## src/rtl/gyro_rate_integrator_multi.sv

```systemverilog
// gyro_rate_integrator_multi: per-channel zero-rate bias calibration, periodic wrapped integration and scaled angle output
module gyro_rate_integrator_multi #(
    parameter int                 NUM_CH        = 3,
    parameter int                 DATA_W        = 32,
    parameter int                 OUT_W         = 32,
    parameter int                 SETTLE_CYCLES = 50000000,
    parameter int                 AVG_LOG2      = 24,
    parameter int                 UPDATE_PERIOD = 196078,
    parameter int                 TURN_RAW      = 2880,
    parameter logic signed [15:0] SCALE_MUL     = 16'sd1,
    parameter int                 SCALE_SHIFT   = 0
) (
    input  logic                     clk,
    input  logic                     reset,
    input  logic                     recalibrate,
    input  logic                     hold_zero,
    input  logic [NUM_CH*DATA_W-1:0] rate_in,
    output logic [NUM_CH*OUT_W-1:0]  angle_out,
    output logic                     angle_valid,
    output logic                     calibrated
);
    localparam int SW = DATA_W + AVG_LOG2 + 1;
    localparam int TW = $clog2(TURN_RAW) + 2;
    localparam int AW = TW > DATA_W + 2 ? TW : DATA_W + 2;
    localparam int PW = AW + 16 + OUT_W;
    localparam logic [31:0] S_LAST = 32'(SETTLE_CYCLES - 1);
    localparam logic [31:0] A_LAST = 32'((64'd1 << AVG_LOG2) - 64'd1);
    localparam logic [31:0] P_LAST = 32'(UPDATE_PERIOD - 1);
    localparam logic [31:0] N_LAST = 32'(NUM_CH - 1);
    localparam logic signed [AW-1:0] HALF = AW'(TURN_RAW / 2);
    localparam logic signed [AW-1:0] TURN = AW'(TURN_RAW);

    typedef enum logic [1:0] {SETTLE, AVERAGE, RUN} state_t;

    state_t                   state;
    logic [31:0]              cnt;
    logic                     ticked;
    logic                     integ;
    logic signed [SW-1:0]     sum    [NUM_CH];
    logic signed [DATA_W-1:0] bias   [NUM_CH];
    logic signed [DATA_W-1:0] snap   [NUM_CH];
    logic signed [AW-1:0]     acc    [NUM_CH];
    logic signed [AW-1:0]     acc_nx [NUM_CH];

    // Single-step wrap into (-TURN_RAW/2, +TURN_RAW/2]; one step suffices because |delta| < TURN_RAW/2
    function automatic logic signed [AW-1:0] wrap(input logic signed [AW-1:0] a);
        return a > HALF ? a - TURN : (a <= -HALF ? a + TURN : a);
    endfunction

    function automatic logic [OUT_W-1:0] scale(input logic signed [AW-1:0] a);
        logic signed [PW-1:0] p;
        p = (PW'(a) * PW'(SCALE_MUL)) >>> SCALE_SHIFT;
        return OUT_W'(p);
    endfunction

    // Next accumulator values: channel c is swept while the post-tick counter equals c; hold_zero clears everything
    always_comb begin
        for (int c = 0; c < NUM_CH; c++)
            acc_nx[c] = hold_zero ? '0 :
                        (ticked && integ && cnt == 32'(c)) ? wrap(acc[c] + AW'(snap[c]) - AW'(bias[c])) : acc[c];
    end

    // Calibration / integration state machine with registered outputs
    always_ff @(posedge clk) begin
        if (reset || recalibrate) begin
            state       <= SETTLE;
            cnt         <= '0;
            ticked      <= 1'b0;
            integ       <= 1'b0;
            angle_valid <= 1'b0;
            calibrated  <= 1'b0;
            angle_out   <= '0;
            for (int c = 0; c < NUM_CH; c++) begin
                sum[c] <= '0;
                acc[c] <= '0;
                if (reset) begin
                    bias[c] <= '0;
                    snap[c] <= '0;
                end
            end
        end else begin
            angle_valid <= 1'b0;
            case (state)
                SETTLE: begin
                    cnt <= cnt == S_LAST ? '0 : cnt + 32'd1;
                    if (cnt == S_LAST) state <= AVERAGE;
                end
                AVERAGE: begin
                    cnt <= cnt == A_LAST ? '0 : cnt + 32'd1;
                    for (int c = 0; c < NUM_CH; c++) begin
                        sum[c] <= sum[c] + SW'($signed(rate_in[c*DATA_W +: DATA_W]));
                        if (cnt == A_LAST)
                            bias[c] <= DATA_W'((sum[c] + SW'($signed(rate_in[c*DATA_W +: DATA_W]))) >>> AVG_LOG2);
                    end
                    if (cnt == A_LAST) begin
                        state      <= RUN;
                        calibrated <= 1'b1;
                    end
                end
                RUN: begin
                    cnt <= cnt == P_LAST ? '0 : cnt + 32'd1;
                    for (int c = 0; c < NUM_CH; c++) acc[c] <= acc_nx[c];
                    if (cnt == P_LAST) begin
                        ticked <= 1'b1;
                        integ  <= !hold_zero;
                        for (int c = 0; c < NUM_CH; c++) snap[c] <= $signed(rate_in[c*DATA_W +: DATA_W]);
                    end
                    if (ticked && cnt == N_LAST) begin
                        ticked      <= 1'b0;
                        angle_valid <= 1'b1;
                        for (int c = 0; c < NUM_CH; c++) angle_out[c*OUT_W +: OUT_W] <= scale(acc_nx[c]);
                    end
                end
                default: state <= SETTLE;
            endcase
        end
    end
endmodule

```

## config.mk

```make
export PLATFORM = ihp-sg13g2
export DESIGN_NAME = gyro_rate_integrator_multi
export DESIGN_NICKNAME = d
export VERILOG_FILES = /design/src/rtl/gyro_rate_integrator_multi.sv
export SDC_FILE = /design/constraint.sdc
export NUM_CORES = 2
export LEC_CHECK = 0
export ABC_AREA = 0
export ABC_CLOCK_PERIOD_IN_PS = 3040
export BUFFER_PORTS_ARGS = -buffer_cell sg13g2_buf_4
export CELL_PAD_IN_SITES_DETAIL_PLACEMENT = 0
export CELL_PAD_IN_SITES_GLOBAL_PLACEMENT = 1
export CORE_UTILIZATION = 45
export CTS_BUF_LIST = sg13g2_buf_4 sg13g2_buf_8
export DETAILED_ROUTE_END_ITERATION = 8
export HOLD_SLACK_MARGIN = 0.02
export PLACE_DENSITY = 0.88
export SLEW_MARGIN = 20
export SYNTH_ARGS = -nofsm -noshare
export SYNTH_HDL_FRONTEND = slang
export SYNTH_SLANG_ARGS = --single-unit
```

## constraint.sdc

```tcl
create_clock -name clk -period 3.04 [get_ports clk]
set_input_delay 0.152 -clock clk [delete_from_list [all_inputs] [get_ports clk]]
set_output_delay 0.152 -clock clk [all_outputs]
set_load 0.01 [all_outputs]
```

==> results by group <==
GRT
  – Largest net degree at the start of global routing: 17
  – First-pass GRT wire length: 345000 um
  – Initial antenna violation count: 4
  – GRT Total Usage: 11.7%
  – GRT overflow: 0
  – Vias in the first global route: ~51k

Run
  – Max Cap Viol: 0

Pwr
  – Leakage: 6630 nW
  – Overall power: 15.9 mW
  – Pwr dens: roughly 150 nW/um^2
  – Peak supply drop: around 0.014 V

Critical path
  – Critical path arrival: 3610 ps
  – Crit end category: flip-flop
  – Worst Path Max Fanout: 5
  – Crit path launch type: flip-flop
  – Setup Crit Path Kind: flip-flop to flip-flop
  – R2R cell count: 23
  – Crit path required time: 3300 ps

Clock tree
  – Clock buffer depth: 3
  – TritonCTS clock tree: built
  – CTS Buf Count: 94
  – Worst-skew pair later-pin latency: 410 ps
  – Clock edge transition at the registers on the reported setup and hold paths: 40 ps
  – # H-tree levels: 4
  – CTS root buf: buf_8
  – Clock sinks: 596

Synthesis
  – Register area share after synthesis: 30.9%
  – #FFs+latches synth: around 600
  – Synth warnings: 1
  – Mapped Cells: 7454
  – Synth cell types: 35
  – Post-Syn Area per Cell: 12.7 um^2
  – Mapped cell area: 94500 um^2

Worst hold path
  – Hold Path Depth: 5
  – Min-delay worst type: input port to flip-flop

Floorplan
  – I/O pin total: ~200
  – Die span in y: 493 um
  – # rows: 120
  – Die width: between 400 and 500 um
  – Starting Density: 45.5%
  – Core ar.: 208000 um^2
  – Tapcell Cnt: 0
  – DIE AREA: 243000 um^2

STA
  – Pins over their fanout limit: 1
  – Worst slew margin: between 50% and 60%
  – Setup TNS: -21170 ps
  – Fin. Hold Viols: 0
  – Final Skew: 24.4 ps
  – Max-slew violation count: 0
  – Max Freq: 298 MHz
  – RSZ-0062 raised after global routing: true
  – Post-route minimum period: 3350 ps
  – Worst-Margin Slew: 1220 ps
  – Final setup violation count: 115
  – Final hold slack: 98.7 ps
  – Setup ws final: -310 ps
  – Tcrit/Tclk final: 110%

Detailed routing
  – DR DRC count: 0
  – Iteration-0 DRC Markers: 3603
  – Routed length per placed instance: 26.0 um
  – Post-DR vias/cell: 6.05
  – Via count: between 50k and 60k
  – DRT Wirelength: ~230000 um
  – TritonRoute pass-1 iters: 5
  – Routed Antenna Nets: 0

Status
  – Status: complete, but fails checks
  – Failing checks: max-fanout violations, negative setup slack

Finish
  – Final std cells w/o fill: 8811
  – Most frequent cells in the layout: buf_1 (1259), nor2_1 (771), nand2_1 (716)
  – Nets@finish: 8897
  – Area delta synth->final: 15.7%
  – Design area: 109000 um^2
  – Fin util: a little over half
  – Commonest non-fill, non-tap cell in the layout: buf_1
  – Share of layout cells above drive strength 1: about 7.6%

Place
  – Dpl ws: -387 ps
  – Placer congestion estimate: 0.518
  – Detail Placement HPWL: 186000 um
  – IO buf count: around 200
  – DP Cell Count: 8382
  – DP Area: 103000 um^2
## final timing paths
| kind | to | slack [ps] | start |
|---|---|---|---|
| max reg2reg | acc[0][80] | -310 | acc[0][74] |
| min | sum[0][145] | 100 | rate_in[95] |
| min reg2reg | angle_out[28] | 300 | angle_out[28] |
| max | acc[0][80] | -310 | acc[0][74] |
## Yosys cell counts, drive strengths merged
master,n,share of area (%)
nand3b,132,1.8
nor2,790,6.1
or3,40,0.54
mux2,46,0.88
o21ai,709,6.8
a21o,153,2.1
buf,1120,9.1
dfrbpq,596,31
a221oi,109,1.7
and4,42,0.65
tiehi,1,0.0077
or2,111,1.1
and3,68,0.91
nor3,181,1.8
nand2,736,5.7
nand2b,210,2.0
nor4,104,1.3
xnor2,598,9.2
and2,205,2.0
nand3,157,1.5
inv,261,1.5
nor2b,113,1.1
nand4,89,1.0
a22oi,195,2.2
xor2,261,4.0
a21oi,402,3.9
or4,25,0.38
## cells by family after synthesis
group | synth area share (%)
simple gates | 27.7
compound gates | 16.6
buf+inv | 10.6
xor+xnor | 13.2
flops | 30.9
mux | 0.883
other cells | 0.00768
## power by group
part           switching (mW)  internal (mW)
clock                    2.19           2.41
sequential            0.00134           10.6
combinational           0.416          0.290
## sequential cells by signal, indices dropped and copies added, names as in the netlist
signal / count
state: 2
angle_valid: 1
angle_out: 96
ticked: 1
cnt: 32
acc: 102
integ: 1
bias: 96
calibrated: 1
snap: 96
sum: 168
## area by class of cell
class | count | area [um^2]
multi-input combinational | 5476 | 55900
antenna | 3 | 16.3
fill | 12200 | 98300
clock inverter | 8 | 52.6
tie | 596 | 4330
sequential | 596 | 29200
timing repair buffer | 1772 | 16100
clock buffer | 99 | 2340
inverter | 261 | 1420
## worst max-delay path, stage by stage (launching register included)
cell and delay [ps]:
dfrbpq_1 210, xnor2_1 150, xor2_1 140, buf_1 110, a221oi_1 170, a221oi_1 110
and4_1 150, o21ai_1 180, buf_2 150, and4_1 140, xnor2_1 170, buf_2 130
and4_1 180, nand3_1 130, nor4_2 190, buf_1 110, nand3_1 80, buf_4 110
a22oi_1 110, xnor2_1 100, buf_2 120, nor4_2 130, a221oi_1 60, nor2_1 80
## metal layers
layer / routed length [um] / track usage, % / vias up
Metal1: - / - / 27000
Metal2: 115000 / 28.5 / 24200
Metal3: 99600 / 18.6 / 2051
Metal4: 14900 / 0.734 / 22
Metal5: 265 / 0.0139 / -
## timing repair
item,in CTS,in global routing
pin swaps,151,212
setup buffers,132,107
gates resized for setup,108,117
hold buffers,101,0
setup endpoints to repair,120,198
endpoints found under the hold margin,159,0
No activity file was read; power rests on OpenSTA's default activity.
